<file path="src/rtl/axis_frame_pad.sv">
// AXI-Stream frame padder: appends zero beats so each frame's length is a multiple
// of PAD_BEATS. Output register stage with one-beat latency.
module axis_frame_pad #(
  parameter int DATA_WIDTH = 32,
  parameter int KEEP_WIDTH = DATA_WIDTH/8,
  parameter int PAD_BEATS  = 4,
  parameter int ID_WIDTH   = 8,
  parameter int DEST_WIDTH = 8,
  parameter int USER_WIDTH = 1
) (
  input  logic                  clk,
  input  logic                  rst,

  input  logic [DATA_WIDTH-1:0] s_axis_tdata,
  input  logic [KEEP_WIDTH-1:0] s_axis_tkeep,
  input  logic                  s_axis_tvalid,
  output logic                  s_axis_tready,
  input  logic                  s_axis_tlast,
  input  logic [ID_WIDTH-1:0]   s_axis_tid,
  input  logic [DEST_WIDTH-1:0] s_axis_tdest,
  input  logic [USER_WIDTH-1:0] s_axis_tuser,

  output logic [DATA_WIDTH-1:0] m_axis_tdata,
  output logic [KEEP_WIDTH-1:0] m_axis_tkeep,
  output logic                  m_axis_tvalid,
  input  logic                  m_axis_tready,
  output logic                  m_axis_tlast,
  output logic [ID_WIDTH-1:0]   m_axis_tid,
  output logic [DEST_WIDTH-1:0] m_axis_tdest,
  output logic [USER_WIDTH-1:0] m_axis_tuser
);

  localparam int CNT_WIDTH = (PAD_BEATS > 1) ? $clog2(PAD_BEATS) : 1;
  localparam logic [CNT_WIDTH-1:0] CNT_LAST = CNT_WIDTH'(PAD_BEATS - 1);

  typedef enum logic {PASS = 1'b0, PAD = 1'b1} state_t;

  state_t                state, state_next;
  logic [CNT_WIDTH-1:0]  cnt, cnt_next, cnt_wrap;
  logic [ID_WIDTH-1:0]   pad_id, pad_id_next;
  logic [DEST_WIDTH-1:0] pad_dest, pad_dest_next;
  logic [USER_WIDTH-1:0] pad_user, pad_user_next;

  logic [DATA_WIDTH-1:0] data_next;
  logic [KEEP_WIDTH-1:0] keep_next;
  logic                  valid_next, last_next;
  logic [ID_WIDTH-1:0]   id_next;
  logic [DEST_WIDTH-1:0] dest_next;
  logic [USER_WIDTH-1:0] user_next;

  logic load_ok, accept;

  // Both ports use standard valid/ready: a beat moves on a rising edge where valid
  // and ready are both high; a valid beat holds all its fields until it moves.
  assign load_ok       = !m_axis_tvalid || m_axis_tready;
  assign s_axis_tready = !rst && (state == PASS) && load_ok;
  assign accept        = s_axis_tvalid && s_axis_tready;
  assign cnt_wrap      = (cnt == CNT_LAST) ? '0 : cnt + CNT_WIDTH'(1);

  always_comb begin
    state_next    = state;
    cnt_next      = cnt;
    pad_id_next   = pad_id;
    pad_dest_next = pad_dest;
    pad_user_next = pad_user;
    data_next     = m_axis_tdata;
    keep_next     = m_axis_tkeep;
    valid_next    = m_axis_tvalid;
    last_next     = m_axis_tlast;
    id_next       = m_axis_tid;
    dest_next     = m_axis_tdest;
    user_next     = m_axis_tuser;

    case (state)
      PASS: begin
        if (accept) begin
          data_next  = s_axis_tdata;
          keep_next  = s_axis_tkeep;
          valid_next = 1'b1;
          id_next    = s_axis_tid;
          dest_next  = s_axis_tdest;
          user_next  = s_axis_tuser;
          if (!s_axis_tlast) begin
            last_next = 1'b0;
            cnt_next  = cnt_wrap;
          end else if (cnt == CNT_LAST) begin
            last_next = 1'b1;
            cnt_next  = '0;
          end else begin
            // Short frame: hold back tlast and remember the sideband for the pad beats.
            last_next     = 1'b0;
            pad_id_next   = s_axis_tid;
            pad_dest_next = s_axis_tdest;
            pad_user_next = s_axis_tuser;
            cnt_next      = cnt + CNT_WIDTH'(1);
            state_next    = PAD;
          end
        end else if (m_axis_tready) begin
          valid_next = 1'b0;
        end
      end
      PAD: begin
        if (load_ok) begin
          data_next  = '0;
          keep_next  = '1;
          valid_next = 1'b1;
          id_next    = pad_id;
          dest_next  = pad_dest;
          user_next  = pad_user;
          last_next  = (cnt == CNT_LAST);
          if (cnt == CNT_LAST) begin
            cnt_next   = '0;
            state_next = PASS;
          end else begin
            cnt_next = cnt + CNT_WIDTH'(1);
          end
        end
      end
      default: ;
    endcase
  end

  always_ff @(posedge clk) begin
    if (rst) begin
      state         <= PASS;
      cnt           <= '0;
      pad_id        <= '0;
      pad_dest      <= '0;
      pad_user      <= '0;
      m_axis_tdata  <= '0;
      m_axis_tkeep  <= '0;
      m_axis_tvalid <= 1'b0;
      m_axis_tlast  <= 1'b0;
      m_axis_tid    <= '0;
      m_axis_tdest  <= '0;
      m_axis_tuser  <= '0;
    end else begin
      state         <= state_next;
      cnt           <= cnt_next;
      pad_id        <= pad_id_next;
      pad_dest      <= pad_dest_next;
      pad_user      <= pad_user_next;
      m_axis_tdata  <= data_next;
      m_axis_tkeep  <= keep_next;
      m_axis_tvalid <= valid_next;
      m_axis_tlast  <= last_next;
      m_axis_tid    <= id_next;
      m_axis_tdest  <= dest_next;
      m_axis_tuser  <= user_next;
    end
  end

endmodule

</file>
<file path="config.mk">
export PLATFORM = ihp-sg13g2
export DESIGN_NAME = axis_frame_pad
export DESIGN_NICKNAME = d
export VERILOG_FILES = /design/src/rtl/axis_frame_pad.sv
export SDC_FILE = /design/constraint.sdc
export NUM_CORES = 1
export LEC_CHECK = 0
export ABC_AREA = 1
export BUFFER_PORTS_ARGS = -buffer_cell sg13g2_buf_2
export CORE_MARGIN = 18
export CORE_UTILIZATION = 50
export DETAILED_ROUTE_END_ITERATION = 7
export GPL_TIMING_DRIVEN = 0
export PLACE_DENSITY_LB_ADDON = 0.05
export SLEW_MARGIN = 20
export SYNTH_ARGS = -nofsm -noshare
export SYNTH_HDL_FRONTEND = slang
export SYNTH_SLANG_ARGS = --single-unit
</file>
<file path="constraint.sdc">
create_clock -name clk -period 1.19 [get_ports clk]
set_clock_uncertainty 0.2 [all_clocks]
set_input_delay 0.119 -clock clk [delete_from_list [all_inputs] [get_ports clk]]
set_output_delay 0.119 -clock clk [all_outputs]
set_load 0.03 [all_outputs]
</file>
==> results.sh, run 1 <==
export IMPL_wl_per_cell_um=22.7
export IMPL_cellPowerDensity_nw_per_um2=624
export IMPL_grt_util_metal3=0.142
export IMPL_min_path_type="in2reg"
export IMPL_antenna_cells=0
export IMPL_multi_input_area_um2=2540
export IMPL_nFillCells=473
export IMPL_htree_levels=4
export IMPL_max_vdd_ir_drop_uv=14900
export IMPL_grt_max_degree=17
export IMPL_worstSetupPathType="reg2reg"
export IMPL_syn_area_um2=6700
export IMPL_yosys_area_top_type="dfrbpq_1"
export IMPL_clk_pin_slew_ns=0.03
export IMPL_violations="negative hold slack, max-fanout violations, negative setup slack"
export IMPL_period_share=1.11
export IMPL_final_setup_worst_slack_ns=-0.135
export IMPL_dr_pass1_iters=4
export IMPL_fmax_mhz=755
export IMPL_clk_path_buf_depth=2
export IMPL_yosysMostFrequentCell="nand2_1"
export IMPL_min_period_ns=1.33
export IMPL_core_area_um2=13100
export IMPL_cts_num_sinks=75
export IMPL_overflow=0
export IMPL_worstRegToRegCells=10
export IMPL_seq_area_frac_synth=0.548
export IMPL_drv_fanout=1
export IMPL_avgViaCountPerCell=5.02
export IMPL_drive_gt1_frac=0.317
export IMPL_gp_congestion=0.523
export IMPL_min_delay_path_depth=2
export IMPL_holdWs_ns=-0.241
export IMPL_synth_common_cells="123 x nand2_1, 89 x nor2_1, 75 x dfrbpq_1"
export IMPL_yosys_warnings=1
export IMPL_yosys_area_top_type_share=0.548
export IMPL_yosys_top_cells_area="dfrbpq_1 55%, nand2_1 13%, nor2_1 9.6%, o21ai_1 5.0%, buf_8 4.2%"
export IMPL_endpoint_kind="flop"
export IMPL_crit_arrival_ns=1.33
export IMPL_avgSynthCellArea_um2=15.4
export IMPL_ys_types=21
export IMPL_synthFlopType="dfrbpq_1"
export IMPL_cpPeakStageDelay_ns=0.19
export IMPL_maxSlewHeadroom=0.917
export IMPL_crit_family="buffers and inverters"
export IMPL_area_growth_pct=62.8
export IMPL_grt_pass1_wl_um=26700
export IMPL_fin_util=0.835
export IMPL_grtUsagemetal2=0.281
export IMPL_synth_cells=435
export IMPL_pin_count=114
export IMPL_hold_viol=5
export IMPL_holdBufCountCts=56
export IMPL_setup_viol=65
export IMPL_rows=30
export IMPL_p_leak_nw=248
export IMPL_tightest_slew_ns=0.207
export IMPL_critical_path_buf_inv_count=5
export IMPL_insertion_delay_ns=0.34
export IMPL_dp_hpwl_um=11500
export IMPL_start_util=0.513
export IMPL_fp_dieW_um=152
export IMPL_cp_depth=10
export IMPL_path_max_fanout=8
export IMPL_postRouteAntennaNets=0
export IMPL_place_ws_ns=-0.653
export IMPL_io_buffer_count=113
export IMPL_crit_path_start_kind="flop"
export IMPL_antenna_found_initial=0
export IMPL_worstPathRequired_ns=1.19
export IMPL_slew_violations=0
export IMPL_via_count=3787
export IMPL_grt_pass1_vias=3985
export IMPL_drc=0
export IMPL_max_cap_viol_count=0
export IMPL_status="finished, violations left"
export IMPL_register_area_um2=3680
export IMPL_wirelength_um=17200
export IMPL_cts_root_buf="buf_4"
export IMPL_rsz0062_at_grt="true"
export IMPL_dieArea_um2=23000
export IMPL_tap_cells=0
export IMPL_drt_initial_drc_count=229
export IMPL_use_metal4=0.00534
export IMPL_cts_buffers=17
export IMPL_die_h_um=152
export IMPL_grt_busiest_layer="Metal2"
export IMPL_gr_usage_all_layers=0.102
export IMPL_nNetsFinal=800
export IMPL_slowest_stage="dfrbpq_2"
export IMPL_path_cells="nor2_2 > nand3_1 > buf_4 > buf_1 > nor2b_2 > buf_8 > buf_16 > buf_16 > nor2_1 > nor2_1"
export IMPL_cts_tree="built"
export IMPL_synth_seq_cells=75
-- final timing paths --
kind	endpoint	from	slack [ns]
setup / recovery	pad_id[5]$_SDFFE_PP0P_	state$_SDFF_PP0_	-0.14
setup reg to reg	pad_id[5]$_SDFFE_PP0P_	state$_SDFF_PP0_	-0.14
hold reg to reg	m_axis_tkeep[0]$_SDFFE_PP0P_	m_axis_tkeep[0]$_SDFFE_PP0P_	0.09
hold / removal	cnt[1]$_SDFFE_PP0P_	rst	-0.24
-- routing by layer --
| layer | wire (um) | part of all wire |
|---|---|---|
| Metal5 | 0 | 0 |
| Metal4 | 769 | 0.045 |
| Metal3 | 6650 | 0.39 |
| Metal2 | 9740 | 0.57 |
-- power breakdown --
group          switching [mW]  total, mW  internal, mW
combinational           0.611       1.25         0.641
sequential             0.0635       3.72          3.65
clock                   0.715       1.83          1.12
-- cell usage in the layout (no fill, tap or decap) --
cell           instances
buf_4                 14
nor2_1                76
nand2_1               95
inv_4                  1
buf_1                 34
dlygate4sd2_1          3
dfrbpq_1              71
xor2_1                 1
dfrbpq_2               4
dlygate4sd3_1         55
tiehi                 75
buf_16                16
nand2_2               30
inv_1                 29
inv_2                  2
buf_2                117
nor2_2                14
o21ai_1               37
nor2b_2                3
a21oi_1               19
inv_8                  1
a21oi_2                5
buf_8                 32
nand3_1               21
-- state kept, by name, summed over array words and instances, names as in the netlist, 2 cells and up --
name	count
m_axis_tdata	32
m_axis_tdest	8
m_axis_tid	8
m_axis_tkeep	4
cnt	2
pad_dest	8
pad_id	8
-- metrics by stage --
| step | total power [mW] | cells | instance area (um2) | setup TNS (ns) |
|---|---|---|---|---|
| final | 6.80 | 755 | 10900 | -4.77 |
| after floorplan | 4.26 | 509 | 7240 | 0 |
| after detailed placement | 4.58 | 650 | 8470 | -29.55 |
| after CTS | 6.79 | 757 | 10800 | -3.21 |
| after global placement | 4.54 | 622 | 8260 | -0.873 |
| after global routing | 7.06 | 755 | 10900 | -9.04 |
-- cell families (layout without fill, tap and decap cells) --
logic type      Yosys count  after routing  share of synthesized area
buf+inv                  58            304                     0.0975
compound gates           61             61                     0.0826
flops                    75             75                      0.548
xor+xnor                  1              1                    0.00217
simple gates            239            239                      0.268
other cells               1             75                    0.00108
-- area by class of cell --
cell class | instances | share of cell area
Buffer | 26 | 0.0507
Multi-Input combinational cell | 301 | 0.233
Tie cell | 75 | 0.0499
Clock inverter | 5 | 0.00250
Clock buffer | 27 | 0.0426
Inverter | 28 | 0.0160
Sequential cell | 75 | 0.338
Timing Repair Buffer | 218 | 0.267
-- what timing repair did --
item                                    CTS  global route
setup buffers                            23             1
pin swaps                                14            21
endpoints found under the setup margin   75            76
endpoints found under the hold margin    74             6
gates resized for setup                 110            26
Power figures use the tool's default switching activity.
==> run 2: changes to the inputs <==
--- a/config.mk
+++ b/config.mk
@@ -7,7 +7,6 @@
 export LEC_CHECK = 0
 export ABC_AREA = 1
 export BUFFER_PORTS_ARGS = -buffer_cell sg13g2_buf_2
-export CORE_MARGIN = 18
 export CORE_UTILIZATION = 50
 export DETAILED_ROUTE_END_ITERATION = 7
 export GPL_TIMING_DRIVEN = 0
==> results.sh, run 2 (synthesis results as in run 1) <==
export IMPL_dp_hpwl_um=11600
export IMPL_p_leak_nw=240
export IMPL_crit_path_start_kind="flop"
export IMPL_max_cap_viol_count=0
export IMPL_fp_dieW_um=151
export IMPL_clk_path_buf_depth=2
export IMPL_postRouteAntennaNets=0
export IMPL_drv_fanout=1
export IMPL_cts_num_sinks=75
export IMPL_cpMostUsedCell="buf_16"
export IMPL_drc=0
export IMPL_dieArea_um2=22700
export IMPL_period_share=1.09
export IMPL_core_area_um2=13100
export IMPL_fmax_mhz=768
export IMPL_rsz0062_at_grt="true"
export IMPL_setup_viol=65
export IMPL_grt_max_degree=17
export IMPL_drive_gt1_frac=0.320
export IMPL_multi_input_area_um2=2530
export IMPL_wl_per_cell_um=22.7
export IMPL_final_common_cell="buf_2"
export IMPL_largest_reg_flops=32
export IMPL_nNetsFinal=807
export IMPL_clk_pin_slew_ns=0.03
export IMPL_die_h_um=151
export IMPL_worstPathRequired_ns=1.18
export IMPL_area_growth_pct=64.5
export IMPL_worstSetupPathType="reg2reg"
export IMPL_drt_initial_drc_count=173
export IMPL_nFillCells=482
export IMPL_place_ws_ns=-0.692
export IMPL_io_buffer_count=113
export IMPL_cts_buffers=17
export IMPL_hold_viol=0
export IMPL_maxSlewHeadroom=0.906
export IMPL_rows=30
export IMPL_status="finished, violations left"
export IMPL_min_period_ns=1.30
export IMPL_cellPowerDensity_nw_per_um2=621
export IMPL_avgViaCountPerCell=5.01
export IMPL_crit_arrival_ns=1.29
export IMPL_htree_levels=4
export IMPL_max_vdd_ir_drop_uv=39600
export IMPL_cpPeakStageDelay_ns=0.19
export IMPL_slowest_stage="dfrbpq_2"
export IMPL_regMostFlops="m_axis_tdata"
export IMPL_register_area_um2=3680
export IMPL_cts_root_buf="buf_4"
export IMPL_path_cells="nand2_2 > nand3_1 > buf_4 > nand2_2 > buf_8 > buf_16 > buf_16 > buf_16 > buf_16 > o21ai_1"
export IMPL_tightest_slew_ns=0.237
export IMPL_via_count=3814
export IMPL_endpoint_kind="flop"
export IMPL_antenna_cells=0
export IMPL_insertion_delay_ns=0.33
export IMPL_final_setup_worst_slack_ns=-0.112
export IMPL_grt_pass1_vias=3897
export IMPL_antenna_found_initial=0
export IMPL_tap_cells=0
export IMPL_pin_count=114
export IMPL_wirelength_um=17300
export IMPL_min_path_type="in2reg"
export IMPL_overflow=0
export IMPL_dr_pass1_iters=4
export IMPL_layout_common_cells="122 x buf_2, 92 x nand2_1, 76 x nor2_1, 75 x tiehi, 71 x dfrbpq_1"
export IMPL_gr_usage_all_layers=0.104
export IMPL_gp_congestion=0.474
export IMPL_violations="max-fanout violations, negative setup slack"
export IMPL_grt_pass1_wl_um=26300
export IMPL_start_util=0.513
export IMPL_slew_violations=0
export IMPL_fin_util=0.844
export IMPL_path_max_fanout=8
export IMPL_cts_tree="built"
run 2: path summary, 6_finish.rpt:
| check | from | end | slack (ns) | cells after the start |
|---|---|---|---|---|
| max reg2reg | m_axis_tvalid$_SDFFE_PP0P_ | m_axis_tdata[21]$_SDFFE_PP0P_ | -0.11 | 10 |
| max | m_axis_tvalid$_SDFFE_PP0P_ | m_axis_tdata[21]$_SDFFE_PP0P_ | -0.11 | 10 |
| min reg2reg | m_axis_tkeep[1]$_SDFFE_PP0P_ | m_axis_tkeep[1]$_SDFFE_PP0P_ | 0.09 | 2 |
| min | s_axis_tvalid | m_axis_tkeep[1]$_SDFFE_PP0P_ | 0.07 | 6 |
run 2: critical path: cells and delay by family (launching register included):
kind                   cells  cell delay, ns
buffers and inverters      6            0.48
AND/OR/NAND/NOR            3            0.19
AO/OA/AOI/OAI              1            0.09
flip-flops                 1            0.19
run 2: cell type report:
cell class,count,share of cell area
plain buffers,26,0.0507
repair buffers,225,0.276
inverters,28,0.0153
tie cells,75,0.0494
flip-flops and latches,75,0.334
clock inverters,5,0.00247
clock buffers,27,0.0421
multi-input cells,301,0.230
run 2: what timing repair did:
item                                   4_1_cts  5_1_grt
gates resized for setup                    107       43
pin swaps                                   20       28
endpoints found under the hold margin       74        1
setup endpoints to repair                   75       76
setup buffers                               27        4
hold buffers                                58        1
run 2: routing by layer:
layer / global-route usage / wire length (um) / vias up
Metal4: 0.00204 / 713 / 3
Metal5: 0 / 27 / -
Metal2: 0.292 / 9950 / 1708
Metal1: - / - / 1984
Metal3: 0.140 / 6630 / 119
run 2: through the flow:
stage / total power [mW] / hold WS [ns] / area, um2 / std cells / TNS, ns
3_3_place_gp: 4.53 / 0.0745 / 8260 / 622 / -0.196
5_1_grt: 7.08 / 0.0554 / 11000 / 762 / -7.86
2_1_floorplan: 4.26 / -0.0283 / 7240 / 509 / 0
6_report: 6.85 / 0.0708 / 11000 / 762 / -4.07
4_1_cts: 6.76 / 0.0129 / 10800 / 762 / -3.44
3_5_place_dp: 4.58 / 0.0788 / 8470 / 650 / -31.16
run 2: report_power, final:
part           total, mW  switching (mW)  internal, mW
sequential          3.72          0.0642          3.65
clock               1.87           0.747          1.12
combinational       1.26           0.609         0.651
==> run 3: changes to the inputs <==
--- a/config.mk
+++ b/config.mk
@@ -7,7 +7,7 @@
 export LEC_CHECK = 0
 export ABC_AREA = 1
 export BUFFER_PORTS_ARGS = -buffer_cell sg13g2_buf_2
-export CORE_UTILIZATION = 50
+export CORE_UTILIZATION = 53
 export DETAILED_ROUTE_END_ITERATION = 7
 export GPL_TIMING_DRIVEN = 0
 export PLACE_DENSITY_LB_ADDON = 0.05
==> constraint.sdc (replaced) <==
create_clock -name clk -period 1.4 [get_ports clk]
set_clock_uncertainty 0.2 [all_clocks]
set_input_delay 0.14 -clock clk [delete_from_list [all_inputs] [get_ports clk]]
set_output_delay 0.14 -clock clk [all_outputs]
set_load 0.03 [all_outputs]
==> results.sh, run 3 (synthesis results as in run 1) <==
export IMPL_grt_pass1_wl_um=25600
export IMPL_max_vdd_ir_drop_uv=10300
export IMPL_via_count=3661
export IMPL_grt_busiest_layer="Metal2"
export IMPL_cts_num_sinks=75
export IMPL_grt_pass1_vias=3802
export IMPL_dp_cells=650
export IMPL_routedLengthmetal2_um=9320
export IMPL_drc=0
export IMPL_finalPower_mw=5.46
export IMPL_dp_hpwl_um=11600
export IMPL_layoutNonFillerInstCount=735
export IMPL_dr_pass1_iters=4
export IMPL_intPower_mw=4.37
export IMPL_drive_gt1_frac=0.244
export IMPL_min_path_type="in2reg"
export IMPL_min_period_ns=1.37
export IMPL_antenna_found_initial=0
export IMPL_cellPowerDensity_nw_per_um2=546
export IMPL_crit_arrival_ns=1.38
export IMPL_fp_dieW_um=147
export IMPL_insertion_delay_ns=0.33
export IMPL_cts_root_buf="buf_4"
export IMPL_worstSetupPathType="reg2reg"
export IMPL_postRouteAntennaNets=0
export IMPL_max_cap_viol_count=0
export IMPL_htree_levels=4
export IMPL_power_frac_seq=0.578
export IMPL_slew_violations=0
export IMPL_switching_power_mw=1.09
export IMPL_drt_initial_drc_count=208
export IMPL_setup_viol=0
export IMPL_cts_tree="built"
export IMPL_avgViaCountPerCell=4.98
export IMPL_regMostFlops="m_axis_tdata"
export IMPL_violations="max-fanout violations"
export IMPL_antenna_cells=0
export IMPL_hold_viol=0
export IMPL_holdWs_ns=0.0176
export IMPL_path_max_fanout=8
export IMPL_gr_usage_all_layers=0.106
export IMPL_start_util=0.546
export IMPL_wl_metal4_um=610
export IMPL_crit_path_start_kind="flop"
export IMPL_rows=29
export IMPL_nNetsFinal=790
export IMPL_register_area_um2=3680
export IMPL_grt_util_metal3=0.148
export IMPL_dieArea_um2=21700
export IMPL_pin_count=114
export IMPL_grt_max_degree=17
export IMPL_fmax_mhz=728
export IMPL_p_leak_nw=227
export IMPL_tap_cells=0
export IMPL_gp_congestion=0.486
export IMPL_stdcell_area_um2=10000
export IMPL_maxSlewHeadroom=0.922
export IMPL_share_comb_of_total_power=0.156
export IMPL_multi_input_area_um2=2370
export IMPL_status="finished, violations left"
export IMPL_drv_fanout=1
export IMPL_period_share=0.981
export IMPL_dr_wl_metal3_um=6460
export IMPL_final_common_cell="buf_2"
export IMPL_use_metal4=0.00149
export IMPL_rsz0062_at_grt="true"
export IMPL_largest_reg_flops=32
export IMPL_wl_per_cell_um=22.3
export IMPL_p_sw_frac=0.200
export IMPL_area_growth_pct=49.2
export IMPL_fin_util=0.815
export IMPL_core_area_um2=12300
export IMPL_io_buffer_count=113
export IMPL_layout_common_cells="125 x buf_2, 121 x nand2_1, 89 x nor2_1, 75 x tiehi, 73 x dfrbpq_1"
export IMPL_place_ws_ns=-0.478
export IMPL_clk_pin_slew_ns=0.03
export IMPL_clk_path_buf_depth=2
export IMPL_nFillCells=480
export IMPL_endpoint_kind="flop"
export IMPL_p_clk_frac=0.265
export IMPL_tightest_slew_ns=0.196
export IMPL_wirelength_um=16400
export IMPL_fin_setup_tns_ns=0
export IMPL_worstPathRequired_ns=1.40
export IMPL_place_area_um2=8460
export IMPL_final_setup_worst_slack_ns=0.0264
export IMPL_die_h_um=147
export IMPL_grtUsagemetal2=0.291
export IMPL_overflow=0
export IMPL_cts_buffers=17
-- run 3: cell types whose count changed in the layout (fill, tap and decap cells not counted), sizes merged --
cell / delta
dlygate4sd3: +1
buf: -28
-- run 3: power by group through the flow --
stage               clock network, mW  registers, mW  logic, mW
floorplan                           0           3.30      0.320
global placement                    0           3.18      0.673
detailed placement                  0           3.18      0.710
CTS                              1.47           3.16      0.835
global route                     1.56           3.17      0.928
finish                           1.45           3.16      0.854
-- run 3: final timing paths --
check	depth (start not counted)	from	to	slack [ns]
setup / recovery	10	state$_SDFF_PP0_	m_axis_tdata[11]$_SDFFE_PP0P_	0.03
hold / removal	5	s_axis_tvalid	m_axis_tkeep[2]$_SDFFE_PP0P_	0.02
setup reg to reg	10	state$_SDFF_PP0_	m_axis_tdata[11]$_SDFFE_PP0P_	0.03
hold reg to reg	2	m_axis_tkeep[2]$_SDFFE_PP0P_	m_axis_tkeep[2]$_SDFFE_PP0P_	0.09
-- run 3: timing repair --
| item | CTS | global route |
|---|---|---|
| pin swaps | 2 | 2 |
| hold buffers | 60 | 0 |
| gates resized for setup | 26 | 15 |
| setup buffers | 1 | 4 |
| endpoints found under the setup margin | 64 | 55 |
| endpoints found under the hold margin | 74 | 0 |
-- run 3: layer usage --
layer / share of wire / up-vias
Metal5: 0 / -
Metal2: 0.57 / 1630
Metal3: 0.39 / 92
Metal1: - / 1939
Metal4: 0.037 / 0
-- run 3: area by class of cell --
class	count	share of cell area
clock buffers	17	0.0392
plain buffers	28	0.0447
repair buffers	206	0.238
multi-input cells	301	0.237
tie cells	75	0.0545
flip-flops and latches	75	0.368
inverters	28	0.0162
clock inverters	5	0.00272
-- run 3: worst max-delay path, stage by stage, from the launching register on --
cell and delay, ns:
dfrbpq_1 0.18, nor2_2 0.07, nand3_1 0.11, buf_4 0.13, nand2_2 0.04, buf_8 0.09, buf_16 0.07, buf_8 0.08
buf_8 0.07, buf_4 0.11, o21ai_1 0.08
